[src/rtl/branch_resolve_unit_if.sv]
// Bundle between EX/fetch and the branch resolve unit: prediction lookup,
// resolve handshake, redirect handshake, flush and mispredict statistics.
interface branch_resolve_unit_if #(
  parameter int XLEN = 32
);
  logic [XLEN-1:0] fetch_pc;
  logic            predict_taken;
  logic            resolve_valid;
  logic            resolve_ready;
  logic [XLEN-1:0] resolve_pc;
  logic [XLEN-1:0] resolve_target;
  logic            is_branch;
  logic            is_jump;
  logic            cmp_result;
  logic            predicted_taken;
  logic            redirect_valid;
  logic            redirect_ready;
  logic [XLEN-1:0] redirect_pc;
  logic            flush;
  logic [31:0]     mispredict_count;

  modport master (
    output fetch_pc, resolve_valid, resolve_pc, resolve_target, is_branch,
           is_jump, cmp_result, predicted_taken, redirect_ready,
    input  predict_taken, resolve_ready, redirect_valid, redirect_pc, flush,
           mispredict_count
  );

  modport slave (
    input  fetch_pc, resolve_valid, resolve_pc, resolve_target, is_branch,
           is_jump, cmp_result, predicted_taken, redirect_ready,
    output predict_taken, resolve_ready, redirect_valid, redirect_pc, flush,
           mispredict_count
  );
endinterface

[src/rtl/branch_resolve_unit.sv]
// Resolves branches/jumps in EX against the fetch prediction, issues a registered
// PC redirect plus pipeline flush on mispredict, and owns a 2-bit saturating BHT.
module branch_resolve_unit #(
  parameter int XLEN            = 32,
  parameter int BHT_INDEX_WIDTH = 6,
  parameter int FLUSH_CYCLES    = 2
) (
  input logic               clk,
  input logic               rst,
  branch_resolve_unit_if.slave bus
);
  localparam int BHT_DEPTH = 1 << BHT_INDEX_WIDTH;
  localparam int CNT_WIDTH = (FLUSH_CYCLES > 1) ? $clog2(FLUSH_CYCLES + 1) : 1;

  typedef enum logic [1:0] {
    IDLE,
    REDIRECT,
    FLUSH
  } state_t;

  state_t                     state, state_d;
  logic [1:0]                 bht [BHT_DEPTH];
  logic                       redirect_valid, redirect_valid_d;
  logic [XLEN-1:0]            redirect_pc, redirect_pc_d;
  logic                       flush, flush_d;
  logic [31:0]                count, count_d;
  logic [CNT_WIDTH-1:0]       flush_cnt, flush_cnt_d;

  logic [BHT_INDEX_WIDTH-1:0] fetch_idx, resolve_idx;
  logic                       accept, actual, mispredict, train;
  logic [XLEN-1:0]            correct_pc;
  logic [1:0]                 bht_cur, bht_next;

  assign fetch_idx   = bus.fetch_pc[BHT_INDEX_WIDTH+1:2];
  assign resolve_idx = bus.resolve_pc[BHT_INDEX_WIDTH+1:2];

  assign bus.predict_taken    = bht[fetch_idx][1];
  assign bus.resolve_ready    = (state == IDLE);
  assign bus.redirect_valid   = redirect_valid;
  assign bus.redirect_pc      = redirect_pc;
  assign bus.flush            = flush;
  assign bus.mispredict_count = count;

  assign accept     = bus.resolve_valid & bus.resolve_ready;
  assign actual     = bus.is_jump | (bus.is_branch & bus.cmp_result);
  assign mispredict = (bus.is_branch | bus.is_jump) & (actual != bus.predicted_taken);
  assign correct_pc = actual ? bus.resolve_target : bus.resolve_pc + XLEN'(4);
  assign train      = accept & bus.is_branch & ~bus.is_jump;
  assign bht_cur    = bht[resolve_idx];

  always_comb begin
    bht_next = bht_cur;
    if (actual) begin
      if (bht_cur != 2'b11) bht_next = bht_cur + 2'b01;
    end else begin
      if (bht_cur != 2'b00) bht_next = bht_cur - 2'b01;
    end
  end

  always_comb begin
    state_d          = state;
    redirect_valid_d = redirect_valid;
    redirect_pc_d    = redirect_pc;
    flush_d          = flush;
    count_d          = count;
    flush_cnt_d      = flush_cnt;
    case (state)
      IDLE: begin
        if (accept && mispredict) begin
          state_d          = REDIRECT;
          redirect_valid_d = 1'b1;
          redirect_pc_d    = correct_pc;
          flush_d          = 1'b1;
          count_d          = count + 32'd1;
        end
      end
      REDIRECT: begin
        if (bus.redirect_ready) begin
          redirect_valid_d = 1'b0;
          if (FLUSH_CYCLES > 0) begin
            state_d     = FLUSH;
            flush_cnt_d = CNT_WIDTH'(FLUSH_CYCLES);
          end else begin
            state_d = IDLE;
            flush_d = 1'b0;
          end
        end
      end
      FLUSH: begin
        if (flush_cnt == CNT_WIDTH'(1)) begin
          state_d = IDLE;
          flush_d = 1'b0;
        end else begin
          flush_cnt_d = flush_cnt - CNT_WIDTH'(1);
        end
      end
      default: begin
        state_d          = IDLE;
        redirect_valid_d = 1'b0;
        flush_d          = 1'b0;
      end
    endcase
  end

  // Reset wins over any redirect or flush in flight.
  always_ff @(posedge clk) begin
    if (rst) begin
      state          <= IDLE;
      redirect_valid <= 1'b0;
      redirect_pc    <= '0;
      flush          <= 1'b0;
      count          <= '0;
      flush_cnt      <= '0;
    end else begin
      state          <= state_d;
      redirect_valid <= redirect_valid_d;
      redirect_pc    <= redirect_pc_d;
      flush          <= flush_d;
      count          <= count_d;
      flush_cnt      <= flush_cnt_d;
    end
  end

  // Fetch reads the old counter value when it hits the entry being trained.
  always_ff @(posedge clk) begin
    if (rst) begin
      for (int i = 0; i < BHT_DEPTH; i++) bht[i] <= 2'b01;
    end else if (train) begin
      bht[resolve_idx] <= bht_next;
    end
  end
endmodule

[src/flat_wrapper.sv]
// flat-port wrapper written by rule: the top's interface ports become plain ports
module branch_resolve_unit_flat 
#(
  parameter int XLEN            = 32,
  parameter int BHT_INDEX_WIDTH = 6,
  parameter int FLUSH_CYCLES    = 2
)
  (clk, rst, bus_fetch_pc, bus_resolve_valid, bus_resolve_pc, bus_resolve_target, bus_is_branch, bus_is_jump, bus_cmp_result, bus_predicted_taken, bus_redirect_ready, bus_predict_taken, bus_resolve_ready, bus_redirect_valid, bus_redirect_pc, bus_flush, bus_mispredict_count);
  branch_resolve_unit_if #(.XLEN(XLEN)) bus_i ();
  input logic clk;
  input logic rst;
  input wire logic [$bits(bus_i.fetch_pc)-1:0] bus_fetch_pc;
  input wire logic [$bits(bus_i.resolve_valid)-1:0] bus_resolve_valid;
  input wire logic [$bits(bus_i.resolve_pc)-1:0] bus_resolve_pc;
  input wire logic [$bits(bus_i.resolve_target)-1:0] bus_resolve_target;
  input wire logic [$bits(bus_i.is_branch)-1:0] bus_is_branch;
  input wire logic [$bits(bus_i.is_jump)-1:0] bus_is_jump;
  input wire logic [$bits(bus_i.cmp_result)-1:0] bus_cmp_result;
  input wire logic [$bits(bus_i.predicted_taken)-1:0] bus_predicted_taken;
  input wire logic [$bits(bus_i.redirect_ready)-1:0] bus_redirect_ready;
  output wire logic [$bits(bus_i.predict_taken)-1:0] bus_predict_taken;
  output wire logic [$bits(bus_i.resolve_ready)-1:0] bus_resolve_ready;
  output wire logic [$bits(bus_i.redirect_valid)-1:0] bus_redirect_valid;
  output wire logic [$bits(bus_i.redirect_pc)-1:0] bus_redirect_pc;
  output wire logic [$bits(bus_i.flush)-1:0] bus_flush;
  output wire logic [$bits(bus_i.mispredict_count)-1:0] bus_mispredict_count;
  assign bus_i.fetch_pc = bus_fetch_pc;
  assign bus_i.resolve_valid = bus_resolve_valid;
  assign bus_i.resolve_pc = bus_resolve_pc;
  assign bus_i.resolve_target = bus_resolve_target;
  assign bus_i.is_branch = bus_is_branch;
  assign bus_i.is_jump = bus_is_jump;
  assign bus_i.cmp_result = bus_cmp_result;
  assign bus_i.predicted_taken = bus_predicted_taken;
  assign bus_i.redirect_ready = bus_redirect_ready;
  assign bus_predict_taken = bus_i.predict_taken;
  assign bus_resolve_ready = bus_i.resolve_ready;
  assign bus_redirect_valid = bus_i.redirect_valid;
  assign bus_redirect_pc = bus_i.redirect_pc;
  assign bus_flush = bus_i.flush;
  assign bus_mispredict_count = bus_i.mispredict_count;
  branch_resolve_unit #(.XLEN(XLEN), .BHT_INDEX_WIDTH(BHT_INDEX_WIDTH), .FLUSH_CYCLES(FLUSH_CYCLES)) u_core (.clk(clk), .rst(rst), .bus(bus_i));
endmodule
[config.mk]
export PLATFORM = asap7
export DESIGN_NAME = branch_resolve_unit_flat
export DESIGN_NICKNAME = d
export VERILOG_FILES = /design/src/rtl/branch_resolve_unit_if.sv /design/src/rtl/branch_resolve_unit.sv /design/src/flat_wrapper.sv
export SDC_FILE = /design/constraint.sdc
export NUM_CORES = 1
export LEC_CHECK = 0
export ABC_AREA = 1
export CAP_MARGIN = 5
export CORE_ASPECT_RATIO = 0.75
export CORE_UTILIZATION = 25
export CORNER = TC
export CTS_BUF_LIST = BUFx8_ASAP7_75t_R BUFx16f_ASAP7_75t_R
export DETAILED_ROUTE_END_ITERATION = 7
export DONT_BUFFER_PORTS = 1
export SLEW_MARGIN = 15
export SYNTH_ARGS = -nofsm -noshare
export SYNTH_HDL_FRONTEND = slang
export SYNTH_SLANG_ARGS = --single-unit
[constraint.sdc]
# times in ps, capacitances in fF
create_clock -name clk -period 330 [get_ports clk]
set_clock_uncertainty 15 [all_clocks]
set_input_delay 66 -clock clk [delete_from_list [all_inputs] [get_ports clk]]
set_output_delay 66 -clock clk [all_outputs]
set_load 10 [all_outputs]
Word-level counts from Yosys, hierarchy flattened
Memories as Yosys holds them, arrays and structs flattened.
Index checks and enable logic that the tools add are counted.

cells by class
  add/sub/neg operators = 5
  multipliers = 0
  div/mod/pow operators = 0
  magnitude comparators = 0
  equal/unequal tests = 9
  shifts and indexed selects = 0
  mux-type cells = 23
  bitwise logic cells = 10
  reduce and logical (&&, ||, !) cells = 10

operator list
  operator                                                count
  adder 32 x 1 -> 32 bit (second input constant)          1
  adder 32 x 3 -> 32 bit (second input constant)          1
  two-way mux 32 bit                                      1
  two-way mux 2 bit                                       8
  AND reduction 3 bit                                     4
  two-way mux 1 bit                                       9
  inequality test 2 bit (second input constant)           4
  two-way mux 6 bit                                       1
  one-hot mux 1 bit (3 select lines)                      2
  one-hot mux 2 bit (3 select lines)                      1
  bitwise AND 1 bit                                       5
  equality test 2 x 1 -> 1 bit (second input constant)    2
  one-hot mux 2 bit (2 select lines)                      1
  nonzero test 2 bit                                      2
  subtractor 2 x 1 -> 2 bit (second input constant)       2
  NOT 1 bit                                               3
  adder 2 x 1 -> 2 bit (second input constant)            1
  equality test 2 bit (second input constant)             1
  logical NOT 2 bit                                       1
  inequality test 2 x 1 -> 1 bit (second input constant)  1
  OR 1 bit                                                2
  AND reduction 2 bit                                     1
  OR reduction 2 bit                                      1
  logical AND 1 bit                                       1
  inequality test 1 bit                                   1

word-level totals
  register bits = 70
  bits in latches = 0
  RAM bits = 128
  ROM bits = 0
  input bits = 104
  output and inout bits = 68
  word-level logic and storage cells = 64
  memories = 1

memories
  memory      words  width  read ports  clocked after Yosys merged registers in  wr ports  RTL line                   RTL
  u_core.bht  64     2      2           0                                        64        branch_resolve_unit.sv:22  logic [1:0] bht [BHT_DEPTH];

Logic depth before layout (Yosys ltp)
Gate-level depths: netlist (run 1).

  word-level depth = 9
  mapped depth = 14

Worst setup path before layout (run 1)
Ideal clock, no wire load.

  path kind = flip-flop to flip-flop
  from = register u_core.state[1]
  to = register u_core.redirect_pc[12], in the netlist u_core.bus.redirect_pc[12]
  data arrival time = 319.7 ps
  data required time = 294.4 ps
  setup slack = -25.3 ps
  cell stages (with the launch flop) = 10
  period minus slack after synthesis = 355.3 ps
  path through = DFFHQNx1 AND2x2 NAND2x1 AO21x1 NOR2x1 INVx1 BUFx2 BUFx2 AOI21x1 AOI21x1

on the way
  word-level cells in the longest chain between the ends = 4

RTL lines
  element                          RTL line                    RTL
  start, declared                  branch_resolve_unit.sv:21   state_t state, state_d;
  start signal, assigned           branch_resolve_unit.sv:115  state <= state_d;
  logical NOT 2 bit *              branch_resolve_unit.sv:38   assign bus.resolve_ready = (state == IDLE);
  named net bus_resolve_ready      flat_wrapper.sv:22          output wire logic [$bits(bus_i.resolve_ready)-1:0] bus_resolve_ready;
  bitwise AND 1 bit                branch_resolve_unit.sv:44   assign accept = bus.resolve_valid & bus.resolve_ready;
  logical AND 1 bit                branch_resolve_unit.sv:69   if (accept && mispredict) begin
  AND reduction 2 bit (no line) *  -
  end signal, assigned             branch_resolve_unit.sv:117  redirect_pc <= redirect_pc_d;
  end, declared                    branch_resolve_unit.sv:24   logic [XLEN-1:0] redirect_pc, redirect_pc_d;

The timed path passes the listed nets; every way through them passes the cells marked *.
A chain may end at the register's enable or synchronous reset.

==> results.py, run 1 <==
metrics = {
    "yosys": {
        "synthAdderAreaFrac": 0,
        "synth_xor_area_frac": 0.0203,
        "synth_seq_area_share": 0.293,
        "ys_ff_latch": 198,
        "netlist_instances": 1660,
        "synth-compound-area-share": 0.229,
        "synth-simple-area-share": 0.358,
        "synth-async-reset-ratio": 0,
        "netlist_area_um2": 197,
        "synth_cell_types": 38,
        "synth_fp_nets": 1764,
        "synth_comb_area_leader": "simple AND/OR/NAND/NOR gates",
        "ys.flop_type": "DFFHQNx1",
        "synth_warnings": 1,
        "avgSynthCellArea_um2": 0.119,
    },
    "critical_path": {
        "ff2ff_path_depth": 12,
        "slowest_delay_ps": 58,
        "start_kind": "flop",
        "reg2reg_from": "u_core.bht[52][1]",
        "arrival_ps": 314,
        "path_common_cell": "OAI21x1",
        "path_class": "reg2out",
        "end_kind": "output pin",
        "cp_data_required_time_ps": 249,
        "critPathMaxFanout": 2,
        "worstPathCellList": "BUFx3 > NOR2x1 > AO21x1 > AO21x1 > OAI21x1 > AOI21x1 > OAI21x1 > OAI21x1 > BUFx6f",
        "cp_slowest_cell": "DFFHQNx1",
        "worstSetupStartpoint": "u_core.bht[48][1]",
    },
    "sta": {
        "rsz0062_at_grt": "true",
        "setup_viol": 109,
        "worst_slew_pin_slew_ps": 221,
        "setup_ws_ps": -64.9,
        "slew_headroom": 0.311,
        "final_max_slew_viol_count": 0,
        "fin_setup_tns_ps": -1773,
        "fin_crit_ps": 395,
        "max_freq_mhz": 2530,
        "fin_crit_sh": 1.20,
        "hold_viol": 0,
    },
    "drt": {
        "drt_pass1_iterations": 5,
        "drt_iter0_drc": 243,
        "viasPerCell": 7.47,
        "num_vias": 15800,
        "drc": 0,
        "wl_per_cell_um": 2.55,
        "final_antenna_net_count": 0,
        "wl_um": 5400,
    },
    "finish": {
        "area_growth_pct": 18.4,
        "drive_gt1_frac": 0.284,
        "antennaDiodeCount": 0,
        "fill_cells": 3352,
        "final_util": 0.300,
        "design_area_um2": 233,
        "nets": 1989,
    },
    "global_routing": {
        "grt_pass1_vias": 14200,
        "grtUsageTotal": 0.0688,
        "grt_pass1_wl_um": 7860,
        "gr-total-overflow": 0,
        "grt_max_degree": 103,
    },
    "pwr": {
        "finalPower_mw": 1.94,
        "powerDensity_nw_per_um2": 8310,
        "p_leak_nw": 229,
        "vdd_drop_max_uv": 4640,
    },
    "placed_design": {
        "finalWeightedCongestion": 0.596,
        "post-dp-hpwl_um": 3770,
        "placed_cell_area_um2": 213,
        "port-buffer-count": 0,
    },
    "cts": {
        "ctsHtreeMaxLevel": 4,
        "path_clk_slew_ps": 17,
        "clock_path_buffers": 2,
        "clock_latency_ps": 85,
        "cts_sinks": 198,
        "cts_tree": "built",
        "cts_buffers": 17,
        "cts_root_buffer": "BUFx8",
    },
    "die": {
        "die_y_um": 26.3,
        "fp.coreArea_um2": 779,
        "dieArea_um2": 906,
        "io_pins": 172,
        "placementRows": 89,
        "die_w_um": 34.4,
        "start_util": 0.253,
    },
    "run_status": {
        "violations": "setup timing",
        "status": "finished with violations",
    },
    "hold_path": {
        "hp-class": "in2reg",
        "hold_depth": 3,
        "worstHoldStart": "bus_resolve_pc[9]",
    },
    "job": {
        "cap_violations": 0,
    },
}
-- synthesized netlist by cell type, types with 8 or more instances --
library cell	count	area share
DFFHQNx1	198	0.29
INVx1	185	0.041
NAND2x1	172	0.076
AND3x1	163	0.072
NOR2x1	152	0.067
AOI21x1	136	0.080
OAI21x1	105	0.062
AO21x1	95	0.042
AND2x2	94	0.042
OR3x1	88	0.039
BUFx2	56	0.021
OA21x2	34	0.018
NAND3x1	24	0.020
XOR2x2	23	0.019
BUFx12f	18	0.024
AND4x1	15	0.0078
NAND2x2	13	0.0096
AOI211x1	10	0.0089
BUFx3	9	0.0040
BUFx6f	9	0.0067
OAI22x1	9	0.0067
NOR2x2	8	0.0059
NOR3x1	8	0.0065
-- per-layer routing --
metal  vias to the layer above  track usage  part of all wire  wire length, um
M6                           0            0                 0                0
M3                        1031        0.127              0.45             2410
M1                        5926            -                 -                -
M7                           -            0                 0                0
M2                        8680        0.171              0.41             2200
M5                           2       0.0188             0.040              217
M4                         196       0.0193              0.11              570
-- area by class of cell --
| type | count | area [um^2] | share of cell area |
|---|---|---|---|
| repair buffers | 301 | 31.5 | 0.135 |
| clock buffers | 20 | 6.12 | 0.0262 |
| multi-input cells | 1177 | 120 | 0.515 |
| well taps | 223 | 6.50 | 0.0279 |
| inverters | 190 | 8.66 | 0.0371 |
| flip-flops and latches | 198 | 57.7 | 0.247 |
| clock inverters | 12 | 2.67 | 0.0114 |
-- stage by stage --
step / hold slack (ps) / cells / worst slack [ps]
after floorplan: 40.5 / 1660 / -19.3
after global placement: 43.9 / 1986 / -75.6
after detailed placement: 44.0 / 1986 / -82.8
after CTS: 1.81 / 2090 / -68.7
after global routing: 2.38 / 2121 / -75.3
final: 5.94 / 2121 / -64.9
-- worst max-delay path: cells and delay by family (launching register included) --
family,cells,cell delay (ps)
compound gates,6,110
flops,1,58
buf+inv,2,47
simple gates,1,11
-- final timing paths --
kind / endpoint / slack [ps]
worst max-delay path: bus_predict_taken / -65
worst min-delay path: u_core.bus.redirect_pc[9] / 6
worst max register to register: u_core.bht[16][1] / -31
worst min register to register: u_core.bus.redirect_pc[6] / 44
-- flip-flops by register name, indices dropped and copies added, names as in the netlist --
name,count
u_core.bht,128
u_core.bus.mispredict_count,32
u_core.bus.redirect_pc,32
u_core.flush_cnt,2
u_core.state,2
u_core.bus.flush,1
u_core.bus.redirect_valid,1
-- cell families after synthesis --
kind of cell	Yosys count
AOI/OAI and AO/OA	402
buffers and inverters	285
and+or+nand+nor	750
xor gates and xnor gates	25
DFF	198
-- layout by cell type (no fill, tap or decap), types with 6 or more instances in the layout --
cell and instances:
AND4x1 15, OAI21x1 105, BUFx16f 21, NOR2x2 10, INVx2 6, AND3x1 159, BUFx6f 41, NAND3x1 24
OA21x2 34, AOI21x1 136, AOI221x1 7, INVx1 179, BUFx12f 13, DFFHQNx1 198, AOI211x1 10, AND2x2 92
NAND2x1 168, AO21x1 95, OR3x1 88, XOR2x2 23, NAND2x2 17, OR4x1 6, BUFx2 67, NOR3x1 8
NOR2x1 150, OAI22x1 9, BUFx3 172
-- what timing repair did --
action	4_1_cts	5_1_grt
hold buffers	68	0
pin swaps	2	29
setup buffers	4	16
gates cloned	0	16
hold endpoints to repair	110	0
endpoints found under the setup margin	17	136
-- power by group --
group          switching, mW  total (mW)  internal [mW]
logic                  0.254       0.442          0.188
clock network          0.341       0.763          0.422
registers            0.00604       0.735          0.729
No activity file was read; power rests on OpenSTA's default activity.
==> run 2, diff against run 1 <==
--- a/config.mk
+++ b/config.mk
@@ -15,2 +15,3 @@
 export DONT_BUFFER_PORTS = 1
+export HOLD_SLACK_MARGIN = 2.0
 export SLEW_MARGIN = 15
==> constraint.sdc (replaced) <==
# times in ps, capacitances in fF
create_clock -name clk -period 330 [get_ports clk]
set_clock_uncertainty 15 [all_clocks]
set_input_delay 49.5 -clock clk [delete_from_list [all_inputs] [get_ports clk]]
set_output_delay 49.5 -clock clk [all_outputs]
set_load 10 [all_outputs]
==> run 2 against run 1 <==
The run still ends with setup timing unresolved. First-iteration DRC count down 4.9%. Fmax rose by 2.3%. Routed wire length grew 3.4%. Setup slack improved by 9.0 ps. Critical path depth is the same. Sequential cell count did not move. Utilization fell by 0.18 points. Global-route usage up 0.22 points. Count of clock-buffer cells in the layout grew 3. Non-clock buffer count is 10 higher. Power rose by 1.6%. Critical endpoint unchanged.
==> results.py, run 2 (synthesized netlist as in run 1, its figures left out) <==
metrics = {
    "die": {
        "die_y_um": 26.3,
        "start_util": 0.253,
        "placementRows": 89,
        "dieArea_um2": 906,
        "io_pins": 172,
        "die_w_um": 34.4,
        "fp.coreArea_um2": 779,
    },
    "pwr": {
        "swShare": 0.298,
        "clock_power_share": 0.396,
        "p_sw_mw": 0.588,
        "p_leak_nw": 222,
        "internal_power_mw": 1.38,
        "finalPower_mw": 1.97,
        "comb_power_share": 0.230,
        "powerDensity_nw_per_um2": 8500,
        "pwr-share-seq": 0.373,
        "vdd_drop_max_uv": 4230,
    },
    "global_routing": {
        "grtUsageTotal": 0.0710,
        "grt_max_degree": 87,
        "gr-total-overflow": 0,
        "grt_pass1_wl_um": 8070,
        "grt_pass1_vias": 14300,
    },
    "drt": {
        "final_antenna_net_count": 0,
        "wl_um": 5580,
        "drt_pass1_iterations": 4,
        "wl_m2_um": 2220,
        "num_vias": 16000,
        "wl_m4_um": 653,
        "wl_per_cell_um": 2.62,
        "drc": 0,
        "drt_iter0_drc": 231,
        "wl_m3_um": 2480,
        "viasPerCell": 7.52,
    },
    "run_status": {
        "violations": "setup timing",
        "status": "finished with violations",
    },
    "hold_path": {
        "hold_depth": 5,
        "hp-class": "in2reg",
    },
    "cts": {
        "cts_tree": "built",
        "cts_root_buffer": "BUFx8",
        "clock_latency_ps": 85,
        "ctsHtreeMaxLevel": 4,
        "cts_sinks": 198,
        "clock_path_buffers": 2,
        "path_clk_slew_ps": 22,
        "cts_buffers": 17,
    },
    "sta": {
        "hold_viol": 0,
        "fin_crit_ps": 386,
        "setup_ws_ps": -55.9,
        "setup_viol": 82,
        "worst_slew_pin_slew_ps": 236,
        "slew_headroom": 0.263,
        "fin_crit_sh": 1.17,
        "max_freq_mhz": 2590,
        "rsz0062_at_grt": "true",
        "final_max_slew_viol_count": 0,
    },
    "job": {
        "cap_violations": 0,
    },
    "critical_path": {
        "critPathMaxFanout": 2,
        "critPathCapture": "bus_predict_taken",
        "cp_data_required_time_ps": 266,
        "start_kind": "flop",
        "worstSetupStartpoint": "u_core.bht[59][1]",
        "rrSetupSlack_ps": -18,
        "path_class": "reg2out",
        "r2r_end": "u_core.bht[21][0]",
        "reg2reg_from": "u_core.bht[31][1]",
        "arrival_ps": 321,
        "ff2ff_path_depth": 13,
        "end_kind": "output pin",
    },
    "finish": {
        "area_growth_pct": 17.6,
        "drive_gt1_frac": 0.284,
        "final_util": 0.298,
        "layout_commonest_cell": "DFFHQNx1",
        "final_cell_mix": "DFFHQNx1, INVx1, NAND2x1, AND3x1, NOR2x1",
        "antennaDiodeCount": 0,
        "top_register": "u_core.bht",
        "nets": 1999,
        "largest_reg_flops": 128,
    },
    "placed_design": {
        "post-dp-hpwl_um": 3770,
        "port-buffer-count": 0,
        "finalWeightedCongestion": 0.570,
    },
}
run 2: cell types whose count changed in the layout (fill, tap and decap cells not counted), sizes merged:
| cell | before | now |
|---|---|---|
| INV | 196 | 198 |
| CKINVDC | 6 | 1 |
| BUF | 321 | 334 |
run 2: how the worst min path moves through the flow:
stage / startpoint / end / slack (ps)
6_report: bus_resolve_target[30] / u_core.bus.redirect_pc[30] / 5
5_1_grt: bus_resolve_pc[17] / u_core.bus.redirect_pc[17] / 3
4_1_cts: bus_resolve_pc[2] / u_core.bht[35][1] / 3
3_5_place_dp: rst / u_core.bus.flush / 42
3_3_place_gp: rst / u_core.bus.flush / 42
2_1_floorplan: u_core.bus.mispredict_count[1] / u_core.bus.mispredict_count[1] / 41
run 2: area by class of cell:
| type | instances | area [um^2] |
|---|---|---|
| fillers | 3340 | 547 |
| multi-input cells | 1177 | 120 |
| flip-flops and latches | 198 | 57.7 |
| repair buffers | 311 | 31.2 |
| inverters | 190 | 8.59 |
| clock buffers | 23 | 6.94 |
| well taps | 223 | 6.50 |
| clock inverters | 9 | 1.02 |
run 2: critical path, cell delays in order (launching register included):
cell and delay [ps]:
DFFHQNx1 57, BUFx3 22, AO21x1 20, AOI21x1 10, AO21x1 27, OAI21x1 19, AOI21x1 16, OAI21x1 17
OAI21x1 20, BUFx6f 28
run 2: stage by stage:
| stage | setup TNS, ps | hold slack, ps | instances | worst slack [ps] | cell area, um^2 |
|---|---|---|---|---|---|
| final | -688 | 4.53 | 2131 | -55.9 | 232 |
| after global routing | -1700 | 2.74 | 2131 | -69.2 | 232 |
| after global placement | -6363 | 41.7 | 1925 | -56.6 | 207 |
| after detailed placement | -6087 | 42.3 | 1925 | -56.1 | 207 |
| after floorplan | -404 | 40.5 | 1660 | -4.03 | 197 |
| after CTS | -60.2 | 2.62 | 2099 | -60.1 | 226 |
run 2: timing repair:
| item | 4_1_cts | 5_1_grt |
|---|---|---|
| cloned | 0 | 14 |
| hold buffers | 137 | 0 |
| pin swaps | 0 | 12 |
| setup buffers | 5 | 20 |
| hold endpoints to repair | 116 | 0 |
| setup endpoints to repair | 4 | 139 |
run 2: power groups by stage:
stage	Combinational (mW)	Sequential (mW)	Clock, mW
finish	0.454	0.736	0.782
CTS	0.359	0.737	0.788
detailed placement	0.316	0.759	0
floorplan	0.326	0.758	0
global route	0.468	0.735	0.806
global placement	0.315	0.759	0
run 2: layer usage:
layer / track usage / share of wire
M3: 0.128 / 0.44
M4: 0.0206 / 0.12
M2: 0.179 / 0.40
M7: 0 / 0
M5: 0.0201 / 0.042
M6: 0 / 0
==> run 3, diff against run 2 <==
Settings changed: CTS_CLUSTER_SIZE set to 20, SETUP_SLACK_MARGIN set to 40.0.
==> run 3 against run 2 <==
The run still ends with setup timing unresolved. Sequential power about the same. Highest routed layer unchanged. Worst hold slack got worse by 0.93 ps. Largest power group unchanged. Register-to-register slack worse by 16 ps. Utilization grew 0.82 points. Sequential share of layout area shrank 0.65 points. First-iteration DRC count rose by 21%. Setup slack better by 3.3 ps. Power is 0.98% lower. Critical path type is now in2reg.
==> results.py, run 3 (synthesized netlist as in run 1, its figures left out) <==
metrics = {
    "run_status": {
        "status": "finished with violations",
        "violations": "setup timing",
    },
    "critical_path": {
        "start_kind": "input pin",
        "worstSetupStartpoint": "bus_resolve_pc[2]",
        "cp_slowest_cell": "NAND2x1",
        "slowest_delay_ps": 36,
        "crit_buf_inv": 5,
        "cp_data_required_time_ps": 376,
        "crit_family": "buffers and inverters",
        "critPathMaxFanout": 94,
        "path_class": "in2reg",
        "worstPathCellList": "INVx4 > BUFx10 > NAND2x1 > NAND3x2 > NAND2x1 > OAI21x1 > NAND2x2 > NOR2x2 > NAND3x2 > BUFx3 > AOI21x1 > BUFx3 > BUFx6f > OAI21x1",
        "end_kind": "flop",
        "arrival_ps": 428,
        "reg2reg_from": "u_core.bht[12][1]",
    },
    "hold_path": {
        "worstHoldStart": "bus_resolve_target[2]",
        "hp-class": "in2reg",
    },
    "global_routing": {
        "grt_max_degree": 95,
        "m3_usage": 0.135,
        "grtUsageTotal": 0.0722,
        "gr-total-overflow": 0,
        "grt_use_m2": 0.179,
        "grt_pass1_wl_um": 8240,
        "grt_pass1_vias": 14500,
        "busiest_layer": "M2",
        "m4_usage": 0.0203,
    },
    "finish": {
        "area_growth_pct": 20.9,
        "antennaDiodeCount": 0,
        "final_cell_mix": "DFFHQNx1, INVx1, NAND2x1, AND3x1, NOR2x1",
        "fill_cells": 3288,
        "drive_gt1_frac": 0.321,
        "stdcell_count": 2149,
        "layout_commonest_cell": "DFFHQNx1",
        "largest_reg_flops": 128,
        "nets": 2017,
        "top_register": "u_core.bht",
    },
    "drt": {
        "wl_per_cell_um": 2.59,
        "drt_iter0_drc": 279,
        "viasPerCell": 7.41,
        "drc": 0,
        "wl_um": 5560,
        "num_vias": 15900,
        "final_antenna_net_count": 0,
        "drt_pass1_iterations": 4,
    },
    "cts": {
        "cts_tree": "built",
        "cts_sinks": 198,
        "cts_buffers": 17,
        "clock_path_buffers": 2,
        "cts_root_buffer": "BUFx8",
        "clock_latency_ps": 84,
        "path_clk_slew_ps": 18,
        "ctsHtreeMaxLevel": 4,
    },
    "sta": {
        "slew_headroom": 0.240,
        "fin_crit_sh": 1.16,
        "setup_ws_ps": -52.6,
        "hold_viol": 0,
        "holdWs_ps": 3.60,
        "setup_viol": 129,
        "fin_crit_ps": 383,
        "max_freq_mhz": 2610,
        "worst_slew_pin_slew_ps": 243,
        "rsz0062_at_grt": "true",
        "final_max_slew_viol_count": 0,
    },
    "pwr": {
        "p_leak_nw": 235,
        "vdd_drop_max_uv": 4640,
        "powerDensity_nw_per_um2": 8190,
        "comb_power_share": 0.236,
        "pwr-share-seq": 0.377,
        "clock_power_share": 0.387,
        "internal_power_mw": 1.35,
        "p_sw_mw": 0.601,
        "swShare": 0.308,
    },
    "placed_design": {
        "port-buffer-count": 0,
        "dp_cells": 1917,
        "post-dp-hpwl_um": 3670,
        "finalWeightedCongestion": 0.596,
        "place_ws_ps": -63.8,
    },
    "die": {
        "dieArea_um2": 906,
        "start_util": 0.253,
        "io_pins": 172,
        "fp.coreArea_um2": 779,
        "placementRows": 89,
        "die_y_um": 26.3,
        "die_w_um": 34.4,
    },
    "job": {
        "cap_violations": 0,
    },
}
[run 3: changes by cell type in the layout (fill, tap and decap cells not counted), sizes merged]
cell	delta
AOI21	+1
INV	+4
CKINVDC	+1
BUF	+12
[run 3: per-stage QoR]
stage / power, mW / utilization / area, um^2 / setup TNS [ps]
2_1_floorplan: 1.09 / - / 200 / -161
3_3_place_gp: 1.07 / 0.266 / 207 / -7097
3_5_place_dp: 1.07 / 0.266 / 207 / -7289
4_1_cts: 1.93 / 0.301 / 234 / -612
5_1_grt: 1.99 / 0.306 / 238 / -4283
6_report: 1.95 / 0.306 / 238 / -5269
[run 3: area by class of cell]
class / instances / area (um^2) / area share
Clock buffer: 20 / 6.27 / 0.0263
Multi-Input combinational cell: 1178 / 122 / 0.513
Timing Repair inverter: 2 / 0.262 / 0.00110
Tap cell: 223 / 6.50 / 0.0273
Clock inverter: 12 / 1.65 / 0.00691
Timing Repair Buffer: 326 / 34.4 / 0.144
Sequential cell: 198 / 57.8 / 0.242
Inverter: 190 / 9.13 / 0.0383
[run 3: repair_timing]
item	CTS	global route
setup buffers	38	5
pin swaps	30	32
cloned	20	6
hold buffers	131	0
hold endpoints to repair	73	0
endpoints found under the setup margin	171	191
[run 3: final timing paths]
path                          endpoint  cells past startpoint  slack, ps
max                  u_core.bht[24][1]                     14        -53
max reg2reg          u_core.bht[24][1]                     14        -34
min          u_core.bus.redirect_pc[2]                      3          4
min reg2reg  u_core.bus.redirect_pc[6]                      1         44
[run 3: worst min-delay path: stages]
cell,delay [ps]
AND2x2,16
OR3x1,13
OA211x2,22
[run 3: power groups by stage]
stage | registers (mW) | logic (mW) | clock network [mW]
finish | 0.736 | 0.462 | 0.755
global placement | 0.759 | 0.311 | 0
floorplan | 0.758 | 0.334 | 0
CTS | 0.737 | 0.439 | 0.759
global route | 0.735 | 0.475 | 0.781
detailed placement | 0.759 | 0.312 | 0
[run 3: routing by layer]
metal,vias to the layer above,wire (um)
M1,5983,-
M2,8660,2200
M3,1089,2490
M4,198,645
M5,0,219
M6,0,0
M7,-,0
